**config.mk**
```make
export PLATFORM = ihp-sg13g2
export DESIGN_NAME = bpm_uart_tx
export DESIGN_NICKNAME = d
export VERILOG_FILES = /design/src/rtl/bpm_uart_tx.sv
export SDC_FILE = /design/constraint.sdc
export NUM_CORES = 1
export LEC_CHECK = 0
export BUFFER_PORTS_ARGS = -buffer_cell sg13g2_buf_2
export CAP_MARGIN = 5
export CORE_MARGIN = 20
export CORE_UTILIZATION = 55
export DETAILED_ROUTE_END_ITERATION = 10
export GPL_TIMING_DRIVEN = 0
export PLACE_DENSITY = 0.8
export SETUP_SLACK_MARGIN = 0.02
export SLEW_MARGIN = 10
export SYNTH_ARGS = -nofsm -noshare
export SYNTH_HDL_FRONTEND = slang
export SYNTH_SLANG_ARGS = --single-unit
```
**constraint.sdc**
```tcl
create_clock -name clk_i -period 1.6 [get_ports clk_i]
set_input_delay 0.32 -clock clk_i [delete_from_list [all_inputs] [get_ports clk_i]]
set_output_delay 0.32 -clock clk_i [all_outputs]
set_load 0.005 [all_outputs]
```
**src/rtl/bpm_uart_tx.sv**
```systemverilog
// bpm_uart_tx: clamps a tempo value, splits it into three ASCII digits and sends "DDD\r\n" as 8N1 UART.
// A single pending slot holds the newest value that arrives while a frame is in flight.
module bpm_uart_tx #(
  parameter int CLKS_PER_BIT = 217,
  parameter int BPM_MAX = 250
) (
  input  logic                         clk_i,
  input  logic                         rst_i,
  input  logic [$clog2(BPM_MAX+1)-1:0] bpm_i,
  input  logic                         bpm_valid,
  output logic                         tx_o,
  output logic                         busy_o
);
  localparam int CW = $clog2(CLKS_PER_BIT + 1);
  typedef enum logic [2:0] {IDLE, CONV, START, DATA, STOP} state_t;
  state_t state_q, state_d;
  logic [9:0] val_q, val_d, pval_q, pval_d, in_val;
  logic [3:0] hund_q, hund_d, tens_q, tens_d;
  logic [CW-1:0] cnt_q, cnt_d;
  logic [2:0] bit_q, bit_d, byte_q, byte_d;
  logic pend_q, pend_d, arm_q, tx_q, tx_d, busy_q;
  logic valid_ok, bit_end;
  logic [7:0] cur_byte;
  // arm_q masks the strobe during the first cycle after reset release
  assign valid_ok = bpm_valid & arm_q;
  assign in_val = 10'(bpm_i) > 10'(BPM_MAX) ? 10'(BPM_MAX) : 10'(bpm_i);
  assign bit_end = cnt_q == CW'(CLKS_PER_BIT - 1);
  // after CONV the remainder left in val_q is the units digit
  assign cur_byte = byte_q == 3'd0 ? {4'h3, hund_q} :
                    byte_q == 3'd1 ? {4'h3, tens_q} :
                    byte_q == 3'd2 ? {4'h3, val_q[3:0]} :
                    byte_q == 3'd3 ? 8'h0d : 8'h0a;
  always_comb begin
    state_d = state_q;
    val_d = val_q;
    hund_d = hund_q;
    tens_d = tens_q;
    bit_d = bit_q;
    byte_d = byte_q;
    cnt_d = (state_q inside {START, DATA, STOP}) && !bit_end ? cnt_q + 1'b1 : '0;
    pend_d = pend_q | (valid_ok && (state_q != IDLE));
    pval_d = valid_ok && (state_q != IDLE) ? in_val : pval_q;
    case (state_q)
      IDLE: if (valid_ok) begin
        state_d = CONV;
        val_d = in_val;
        hund_d = '0;
        tens_d = '0;
      end
      CONV: if (val_q >= 10'd100) begin
        val_d = val_q - 10'd100;
        hund_d = hund_q + 4'd1;
      end else if (val_q >= 10'd10) begin
        val_d = val_q - 10'd10;
        tens_d = tens_q + 4'd1;
      end else begin
        state_d = START;
        byte_d = '0;
      end
      START: if (bit_end) begin
        state_d = DATA;
        bit_d = '0;
      end
      DATA: if (bit_end) begin
        state_d = bit_q == 3'd7 ? STOP : DATA;
        bit_d = bit_q + 3'd1;
      end
      STOP: if (bit_end) begin
        if (byte_q != 3'd4) begin
          state_d = START;
          byte_d = byte_q + 3'd1;
        end else if (pend_q | valid_ok) begin
          state_d = CONV;
          val_d = valid_ok ? in_val : pval_q;
          hund_d = '0;
          tens_d = '0;
          pend_d = 1'b0;
        end else begin
          state_d = IDLE;
        end
      end
      default: state_d = IDLE;
    endcase
    tx_d = state_d == START ? 1'b0 : state_d == DATA ? cur_byte[bit_d] : 1'b1;
  end
  always_ff @(posedge clk_i or negedge rst_i) begin
    if (!rst_i) begin
      state_q <= IDLE;
      val_q <= '0;
      pval_q <= '0;
      hund_q <= '0;
      tens_q <= '0;
      cnt_q <= '0;
      bit_q <= '0;
      byte_q <= '0;
      pend_q <= 1'b0;
      arm_q <= 1'b0;
      tx_q <= 1'b1;
      busy_q <= 1'b0;
    end else begin
      state_q <= state_d;
      val_q <= val_d;
      pval_q <= pval_d;
      hund_q <= hund_d;
      tens_q <= tens_d;
      cnt_q <= cnt_d;
      bit_q <= bit_d;
      byte_q <= byte_d;
      pend_q <= pend_d;
      arm_q <= 1'b1;
      tx_q <= tx_d;
      busy_q <= state_d != IDLE;
    end
  end
  assign tx_o = tx_q;
  assign busy_o = busy_q;
endmodule

```
==> out/metrics.yaml, run 1 <==
clock_network:
  cts_buffers: 9
  clock_sinks: 47
  cts.reportedPaths.clkPinSlew_ps: 50
  clockBufferDepth: 2
  cts-root-buf: "sg13g2_buf_4"
  tritoncts: "built"
  clk_latency_ps: 230
  htreeDepth: 3
sta:
  worst_slew_pin_slew_ps: 368.6
  slew_violations: 0
  clock.fmax_mhz: 657.9
  fin_setup_tns_ps: 0
  holdWs_ps: 293.6
  unrepaired_setup_endpoints_after_global_routing: "no"
  fin_worst_skew_ps: 9.979
  pins_over_their_fanout_limit: 0
  setup_viol: 0
  setup_slack_of_the_critical_path_after_layout_ps: 79.93
  share_of_the_clock_period_used_by_the_worst_path_pct: 95.00
  timing.final.hold_violations: 0
  layout_min_cycle_time_ps: 1520
  timing.slew.headroom_pct: 85.30
layout:
  final_layout_size_suffix_gt1_share_pct: 12.47
  layout-area-overhead-vs-synth_pct: 11.57
  num-fill-cells: 439
  n_antenna_cell: 0
  num-nets-final: 381
  multiInputGateArea_mm2: 0.002446
  mostFrequentLayoutCell: "sg13g2_dfrbpq_1"
  final_design_area_no_fill_mm2: 0.005496
  final_cell_mix: "sg13g2_dfrbpq_1, sg13g2_o21ai_1, sg13g2_buf_1"
  final_cell_count_no_fill: 369
  sequential_cell_area_mm2: 0.002315
place:
  place.detailed.instances: 346
  place.port_buffers: 12
  place_worst_setup_slack_ps: -145.6
  gp_congestion: 0.4726
  post-dp-hpwl_um: 6877
  placed_area_mm2: 0.005180
routing:
  routedWlPerCell_um: 24.83
  drt_drc_violations_left: 0
  detail_route.iter0.violations: 152
  postRouteWirelength_um: 9162
  vias_per_cell: 6.718
  ant_nets: 0
  firstDrtPassIters: 5
  route.vias.total: 2479
setup_path:
  worstPathBufferInverterCount: 6
  slowest_delay_ps: 200
  timing.critical_path.required_ps: 1720
  crit-reg2reg-launch: "cnt_q[6]"
  critPathKind: "flop to flop"
  cp-end-kind: "flop"
  path_cells: "nor2b_2 > and4_1 > buf_2 > buf_8 > and3_1 > a22oi_1 > buf_2 > buf_1 > buf_1 > buf_1 > or2_1 > a21o_1"
  rr_worst_depth: 12
  critical_path_peak_fanout: 8
  critPathMostFrequentCell: "sg13g2_buf_1"
  cpMaxStageDelayCell: "sg13g2_dfrbpq_2"
  cp_data_arrival_time_ps: 1640
  crit_start: "cnt_q[6]"
  crit_cells: 12
  critical-path-top-delay-family: "simple AND/OR/NAND/NOR gates"
  crit_path_start_kind: "flop"
global_routing:
  grt_max_degree: 9
  grt_first_pass_wirelength_um: 14560
  overall_overflow_remaining_after_global_route: 0
  number_of_antenna_violations_at_the_first_check_in_global_routing: 0
  vias_in_the_first_global_route: 2454
  grt.total_usage_pct: 7.097
floorplanning:
  placeableCoreArea_mm2: 0.008535
  ports: 13
  design.die.area_mm2: 0.01813
  die_x_um: 134.6
  tap_cells: 0
  start_util_pct: 57.72
  rows: 24
  fp.dieH_um: 134.6
logic_synthesis:
  synth_area_mm2: 0.004926
  post_synth.cell_area_avg_um2: 15.69
  ys_ff_latch: 47
  synthesis.nets: 325
  synthDistinctLibCells: 29
  ys.warnings.count: 1
  cells_after_synth: 314
  synth_ff_type: "sg13g2_dfrbpq_1"
  synth_sequential_area_ratio_pct: 46.74
power:
  lkg_pwr_nw: 215.5
  worst_ir_drop_vdd_v: 0.003877
  power_per_cell_area_mw_per_mm2: 384.2
flow_run:
  max_cap_violations: 0
hold_path:
  hold-path-cell-count: 2
  worstHoldStart: "bpm_i[3]"
  worstHoldPathType: "input pin to flop"
outcome:
  outcome: "finished, final reports clean"
==> state kept, by name, indices dropped and copies added, names as in the netlist <==
signal,cells
busy_o,1
state_q,3
val_q,10
cnt_q,8
hund_q,4
arm_q,1
bit_q,3
tx_o,1
byte_q,3
pval_q,8
tens_q,4
pend_q,1
==> worst paths after layout <==
| kind | slack, ps | to |
|---|---|---|
| max reg2reg | 80 | tens_q[0] |
| max | 80 | tens_q[0] |
| min | 290 | pval_q[3] |
| max in group asynchronous | 620 | state_q[1] |
| min reg2reg | 320 | pend_q |
| min in group asynchronous | 430 | state_q[0] |
==> final cells by class <==
type	instances	area share, %
multi-input combinational	232	44.50
buffer	12	1.651
tie	1	0.1321
inverter	22	2.179
timing repair buffer	45	6.933
sequential	47	42.13
clock buffer	9	2.377
clock inverter	1	0.09904
==> Yosys cell counts (10+ instances only) <==
cell type | number | share of area, %
sg13g2_dfrbpq_1 | 47 | 47
sg13g2_o21ai_1 | 37 | 6.8
sg13g2_nor2_1 | 30 | 4.4
sg13g2_inv_1 | 22 | 2.4
sg13g2_nand2_1 | 20 | 2.9
sg13g2_nor3_1 | 18 | 3.3
sg13g2_mux2_1 | 16 | 5.9
sg13g2_a21oi_1 | 13 | 2.4
sg13g2_a21o_1 | 12 | 3.1
sg13g2_a221oi_1 | 11 | 3.2
sg13g2_nand3_1 | 11 | 2.0
sg13g2_and2_1 | 10 | 1.8
sg13g2_buf_1 | 10 | 1.5
==> kinds of logic after synthesis <==
kind of cell	count (synthesis)	synth area share (%)
compound gates	80	17.09
xor+xnor	8	2.357
buf+inv	34	4.273
flops	47	46.74
mux	16	5.894
other cells	1	0.1473
simple gates	128	23.50
==> report_power, final <==
group          total, mW  internal [mW]  switching (mW)
clock network      0.460          0.209           0.251
logic             0.0675         0.0328          0.0347
registers           1.58           1.57         0.00978
==> through the flow <==
step | utilization [%] | power, mW
after detailed placement | 60.69 | 1.670
after global routing | 64.39 | 2.171
after floorplan | - | 1.632
after global placement | 58.99 | 1.663
after CTS | 63.10 | 2.126
final | 64.39 | 2.112
==> repair_timing <==
item / CTS / global route
gates resized for setup: 5 / 19
pin swaps: 4 / 6
endpoints found under the setup margin: 13 / 16
setup buffers: 8 / 5
hold buffers: 0 / 0
==> routing by layer <==
metal / global-route usage (%) / vias to the layer above / routed length [µm]
Metal5: 0 / - / 0
Metal4: 0.5815 / 0 / 694
Metal3: 10.75 / 94 / 3792
Metal2: 18.05 / 1121 / 4676
Metal1: - / 1264 / -
No activity file was read; power rests on OpenSTA's default activity.
==> run 2, diff against run 1 <==
- CORE_ASPECT_RATIO: unset -> 0.6
==> out/metrics.yaml, run 2 (synthesized netlist as in run 1, its figures left out) <==
flow_run:
  max_cap_violations: 0
routing:
  vias_per_cell: 6.853
  detail_route.iter0.violations: 211
  routedWlPerCell_um: 27.32
  firstDrtPassIters: 4
  route.vias.total: 2522
  ant_nets: 0
  wl_metal4_um: 322
  dr_wl_metal3_um: 5202
  drt_drc_violations_left: 0
  postRouteWirelength_um: 10050
  routedLengthmetal2_um: 4500
layout:
  n_antenna_cell: 0
  final_cell_count_no_fill: 368
  final_cell_mix: "sg13g2_dfrbpq_1, sg13g2_o21ai_1, sg13g2_buf_1"
  mostFrequentLayoutCell: "sg13g2_dfrbpq_1"
  layout-area-overhead-vs-synth_pct: 11.97
  largest-register: "val_q"
  num-nets-final: 380
  largest_register_ffs: 10
  reg_top3: "val_q x10, cnt_q x8, pval_q x8"
  num-fill-cells: 408
  final_layout_size_suffix_gt1_share_pct: 11.68
global_routing:
  overall_overflow_remaining_after_global_route: 0
  grt_max_degree: 9
  grt_first_pass_wirelength_um: 15710
  vias_in_the_first_global_route: 2587
  number_of_antenna_violations_at_the_first_check_in_global_routing: 0
  grt.total_usage_pct: 7.644
place:
  place.port_buffers: 12
  gp_congestion: 0.4913
  place.detailed.instances: 346
  place_worst_setup_slack_ps: -203.0
  post-dp-hpwl_um: 7324
setup_path:
  path_cells: "o21ai_1 > nand4_1 > mux2_1 > a22oi_1 > buf_2 > buf_2 > a221oi_1 > a221oi_1"
  rrSetupSlack_ps: 80
  slowest_delay_ps: 230
  cp_data_arrival_time_ps: 1610
  crit_start: "val_q[1]"
  timing.critical_path.required_ps: 1690
  rr_worst_depth: 8
  cpMaxStageDelayCell: "sg13g2_dfrbpq_1"
  crit_path_start_kind: "flop"
  crit-reg2reg-launch: "val_q[1]"
  setup.worst_path.end: "tx_o"
  cp-end-kind: "flop"
  critical_path_peak_fanout: 6
  reg2reg_to: "tx_o"
  critPathKind: "flop to flop"
sta:
  layout_min_cycle_time_ps: 1525
  clock.fmax_mhz: 655.8
  slew_violations: 0
  timing.slew.headroom_pct: 86.06
  fin_worst_skew_ps: 6.682
  share_of_the_clock_period_used_by_the_worst_path_pct: 95.31
  timing.final.hold_violations: 0
  setup_viol: 0
  setup_slack_of_the_critical_path_after_layout_ps: 75.07
  pins_over_their_fanout_limit: 0
  unrepaired_setup_endpoints_after_global_routing: "yes"
  worst_slew_pin_slew_ps: 349.6
hold_path:
  worstHoldPathType: "input pin to flop"
outcome:
  outcome: "finished, final reports clean"
clock_network:
  clock_sinks: 47
  cts_buffers: 9
  clk_latency_ps: 240
  postCtsHoldBufs: 0
  tritoncts: "built"
  clockBufferDepth: 2
  htreeDepth: 3
  cts-root-buf: "sg13g2_buf_4"
  cts.reportedPaths.clkPinSlew_ps: 50
floorplanning:
  fp.dieH_um: 113.3
  placeableCoreArea_mm2: 0.008295
  rows: 18
  die_x_um: 162.2
  start_util_pct: 59.38
  design.die.area_mm2: 0.01838
  tap_cells: 0
  ports: 13
power:
  lkg_pwr_nw: 203.5
  power_per_cell_area_mw_per_mm2: 384.9
  worst_ir_drop_vdd_v: 0.005069
==> run 2: changes by cell type in the layout (fill, tap and decap cells not counted), sizes merged <==
cell and change:
buf -1
==> run 2: per-stage QoR <==
stage                     util, %  instance area, µm²  setup TNS [ps]  hold WS (ps)  power [mW]
after floorplan                 -                4926               0         281.3       1.632
after global placement      60.70                5035          -46.74         297.7       1.663
after detailed placement    62.45                5180           -1403         308.6       1.671
after CTS                   64.87                5382               0         279.8       2.126
after global routing        66.49                5516          -5.297         270.8       2.176
final                       66.49                5516               0         289.8       2.123
==> run 2: where the power goes <==
part / switching (mW) / internal (mW)
sequential: 0.0103 / 1.57
clock: 0.260 / 0.209
combinational: 0.0374 / 0.0328
total: 0.308 / 1.81
==> run 2: worst min path at each step <==
stage | startpoint | endpoint | cells past startpoint | slack [ps]
6_report | bpm_i[3] | pval_q[3] | 2 | 290
5_1_grt | bpm_i[4] | pval_q[4] | 2 | 270
4_1_cts | bpm_i[3] | pval_q[3] | 2 | 280
3_5_place_dp | pend_q | pend_q | 2 | 310
3_3_place_gp | pend_q | pend_q | 2 | 300
2_1_floorplan | pend_q | pend_q | 2 | 280
==> run 2: critical path, delay by kind of cell (launching register included) <==
family,cells,cell delay [ps]
simple gates,1,200
flops,1,230
buf+inv,2,220
compound gates,4,560
mux,1,170
==> run 2: repair_timing <==
action | in CTS | in global routing
pin swaps | 3 | 8
gates resized for setup | 9 | 16
setup buffers | 4 | 9
setup endpoints to repair | 13 | 17
==> run 2: area by class of cell <==
type                    instances  area [µm²]  share of cell area [%]
plain buffers                  11       97.98                   1.776
clock buffers                   9       130.6                   2.368
clock inverters                 1       5.443                 0.09868
inverters                      22       121.6                   2.204
multi-input cells             232        2449                   44.41
flip-flops and latches         47        2310                   41.87
tie cells                       1       7.258                  0.1316
repair buffers                 45       393.7                   7.138
==> run 2: per-layer routing <==
| metal | track usage, % | part of all wire [%] | vias up |
|---|---|---|---|
| Metal3 | 14.18 | 52 | 74 |
| Metal1 | - | - | 1265 |
| Metal4 | 0 | 3.2 | 2 |
| Metal2 | 16.68 | 45 | 1181 |
| Metal5 | 0 | 0.27 | - |
==> run 3, diff against run 2 <==
- ABC_AREA: unset -> 1
==> out/metrics.yaml, run 3 <==
layout:
  final_cell_count_no_fill: 384
  final_core_util_pct: 63.56
  n_antenna_cell: 0
  reg_top3: "val_q x10, cnt_q x8, pval_q x8"
  layout-area-overhead-vs-synth_pct: 7.856
  final_design_area_no_fill_mm2: 0.005231
  largest_register_ffs: 10
  final_cell_mix: "sg13g2_inv_1, sg13g2_nand2_1, sg13g2_dfrbpq_1"
  num-nets-final: 396
  mostFrequentLayoutCell: "sg13g2_inv_1"
  largest-register: "val_q"
  final_layout_size_suffix_gt1_share_pct: 13.28
global_routing:
  grt_first_pass_wirelength_um: 14300
  grt.total_usage_pct: 6.872
  grt_most_used_layer: "Metal2"
  grt_util_metal4_pct: 0
  metal3_usage_pct: 12.86
  vias_in_the_first_global_route: 2483
  grt_max_degree: 9
  number_of_antenna_violations_at_the_first_check_in_global_routing: 0
  use_metal2_pct: 14.84
  overall_overflow_remaining_after_global_route: 0
clock_network:
  cts_buffers: 9
  clock_sinks: 47
  cts-root-buf: "sg13g2_buf_4"
  clockBufferDepth: 2
  postCtsHoldBufs: 0
  tritoncts: "built"
  htreeDepth: 3
  clk_latency_ps: 230
  cts.reportedPaths.clkPinSlew_ps: 50
power:
  pwr-share-clk_pct: 22.0
  worst_ir_drop_vdd_v: 0.007179
  seqPwrFrac_pct: 75.0
  pwr-share-comb_pct: 3.0
  p_sw_uw: 302.5
  power_per_cell_area_mw_per_mm2: 402.7
  power.share.switching_pct: 14.36
  power.internal_mw: 1.804
  final_power_mw: 2.107
  lkg_pwr_nw: 208.4
routing:
  ant_nets: 0
  drt_drc_violations_left: 0
  route.vias.total: 2414
  postRouteWirelength_um: 8660
  vias_per_cell: 6.286
  firstDrtPassIters: 4
  detail_route.iter0.violations: 145
  routedWlPerCell_um: 22.55
floorplanning:
  tap_cells: 0
  ports: 13
  fp.dieH_um: 112.7
  rows: 18
  design.die.area_mm2: 0.01818
  die_x_um: 161.2
  start_util_pct: 58.93
  placeableCoreArea_mm2: 0.008230
sta:
  setup_viol: 0
  fin_setup_tns_ps: 0
  slew_violations: 0
  layout_min_cycle_time_ps: 1503
  holdWs_ps: 284.7
  timing.final.hold_violations: 0
  unrepaired_setup_endpoints_after_global_routing: "no"
  setup_slack_of_the_critical_path_after_layout_ps: 97.20
  fin_worst_skew_ps: 8.664
  clock.fmax_mhz: 665.4
  worst_slew_pin_slew_ps: 308.9
  pins_over_their_fanout_limit: 0
  timing.slew.headroom_pct: 87.68
  share_of_the_clock_period_used_by_the_worst_path_pct: 93.92
logic_synthesis:
  ys_ff_latch: 47
  synth_area_mm2: 0.004850
  synthDistinctLibCells: 30
  post-synth-top-count-cell: "sg13g2_inv_1"
  yosysTopAreaCell: "sg13g2_dfrbpq_1"
  synthTopCellsByCount: "sg13g2_inv_1, sg13g2_dfrbpq_1, sg13g2_nand2_1, sg13g2_nor2_1, sg13g2_o21ai_1"
  synthesis.nets: 355
  synth_sequential_area_ratio_pct: 47.48
  cells_after_synth: 344
  synth_top_cells_by_area: "sg13g2_dfrbpq_1, sg13g2_nand2_1, sg13g2_nor2_1, sg13g2_inv_1, sg13g2_o21ai_1"
  ys.warnings.count: 1
  post_synth.cell_area_avg_um2: 14.10
  synth_ff_type: "sg13g2_dfrbpq_1"
  synth_top_cell_area_share_pct: 47.48
setup_path:
  slowest_delay_ps: 190
  cp-end-kind: "flop"
  critical-path-top-delay-family: "simple AND/OR/NAND/NOR gates"
  worstPathBufferInverterCount: 4
  crit_path_start_kind: "flop"
  cp_data_arrival_time_ps: 1610
  path_cells: "buf_8 > buf_2 > nor3_2 > o21ai_1 > nand2_1 > nand3_1 > nor2b_2 > nand2_2 > buf_8 > buf_2 > a221oi_1 > a21oi_1"
  timing.critical_path.required_ps: 1710
  critPathKind: "flop to flop"
  cpMaxStageDelayCell: "sg13g2_dfrbpq_1"
  critical_path_peak_fanout: 8
place:
  post-dp-hpwl_um: 6730
  placed_area_mm2: 0.005060
  place.detailed.instances: 370
  place.port_buffers: 12
  place_worst_setup_slack_ps: -48.36
  gp_congestion: 0.5011
flow_run:
  max_cap_violations: 0
outcome:
  outcome: "finished, final reports clean"
hold_path:
  worstHoldPathType: "flop to flop"
-- run 3: cell count changes in the layout (fill, tap and decap cells not counted), moves of 7 or more --
cell / previous run / this run
sg13g2_nand2_1: 19 / 47
sg13g2_inv_1: 22 / 53
sg13g2_mux2_1: 16 / 3
sg13g2_and2_1: 10 / 1
sg13g2_nand3_1: 11 / 23
sg13g2_a221oi_1: 11 / 4
sg13g2_nor2_2: 1 / 9
sg13g2_nor2_1: 29 / 40
sg13g2_o21ai_1: 37 / 30
sg13g2_a21o_1: 12 / 3
sg13g2_a21oi_1: 13 / 22
sg13g2_buf_1: 36 / 16
-- run 3: worst reg2reg max path, stage by stage (launching register included) --
cell and delay [ps]:
sg13g2_dfrbpq_1 190, sg13g2_buf_8 80, sg13g2_buf_2 110, sg13g2_nor3_2 120, sg13g2_o21ai_1 110, sg13g2_nand2_1 50
sg13g2_nand3_1 100, sg13g2_nor2b_2 100, sg13g2_nand2_2 80, sg13g2_buf_8 90, sg13g2_buf_2 120, sg13g2_a221oi_1 150
sg13g2_a21oi_1 90
-- run 3: cell type report --
cell class | count | area [µm²]
inverters | 57 | 330.2
clock inverters | 1 | 5.443
repair buffers | 30 | 244.9
fillers | 441 | 2999
plain buffers | 3 | 54.43
multi-input cells | 236 | 2156
tie cells | 1 | 7.258
flip-flops and latches | 47 | 2302
clock buffers | 9 | 130.6
-- run 3: final timing paths --
check / depth (start not counted) / from / to / slack, ps
max: 12 / byte_q[1] / val_q[3] / 100
min: 1 / cnt_q[0] / cnt_q[0] / 280
max reg2reg: 12 / byte_q[1] / val_q[3] / 100
min reg2reg: 1 / cnt_q[0] / cnt_q[0] / 280
max in group asynchronous: 4 / rst_i / cnt_q[6] / 690
min in group asynchronous: 3 / rst_i / val_q[8] / 590
-- run 3: power groups by stage --
stage / sequential, mW / combinational, mW / clock, mW
floorplan: 1.60 / 0.0238 / 0
global placement: 1.60 / 0.0524 / 0
finish: 1.58 / 0.0622 / 0.464
detailed placement: 1.60 / 0.0605 / 0
CTS: 1.58 / 0.0619 / 0.476
global route: 1.58 / 0.0690 / 0.519
-- run 3: cell families after synthesis --
| group | synth area share [%] |
|---|---|
| xor gates and xnor gates | 1.197 |
| AOI/OAI and AO/OA | 13.35 |
| other | 0.1497 |
| muxes | 1.122 |
| and+or+nand+nor | 28.77 |
| buffers and inverters | 7.932 |
| DFF | 47.48 |
-- run 3: timing repair --
item | in CTS | in global routing
pin swaps | 2 | 1
resized for setup | 1 | 2
setup buffers | 2 | 2
gates cloned | 0 | 0
setup endpoints to repair | 7 | 6
-- run 3: metal layers --
| metal | vias to the layer above | wire length (µm) | share of wire [%] |
|---|---|---|---|
| Metal1 | 1254 | - | - |
| Metal2 | 1096 | 3804 | 44 |
| Metal3 | 62 | 4587 | 53 |
| Metal4 | 2 | 265 | 3.1 |
| Metal5 | - | 3 | 0.035 |
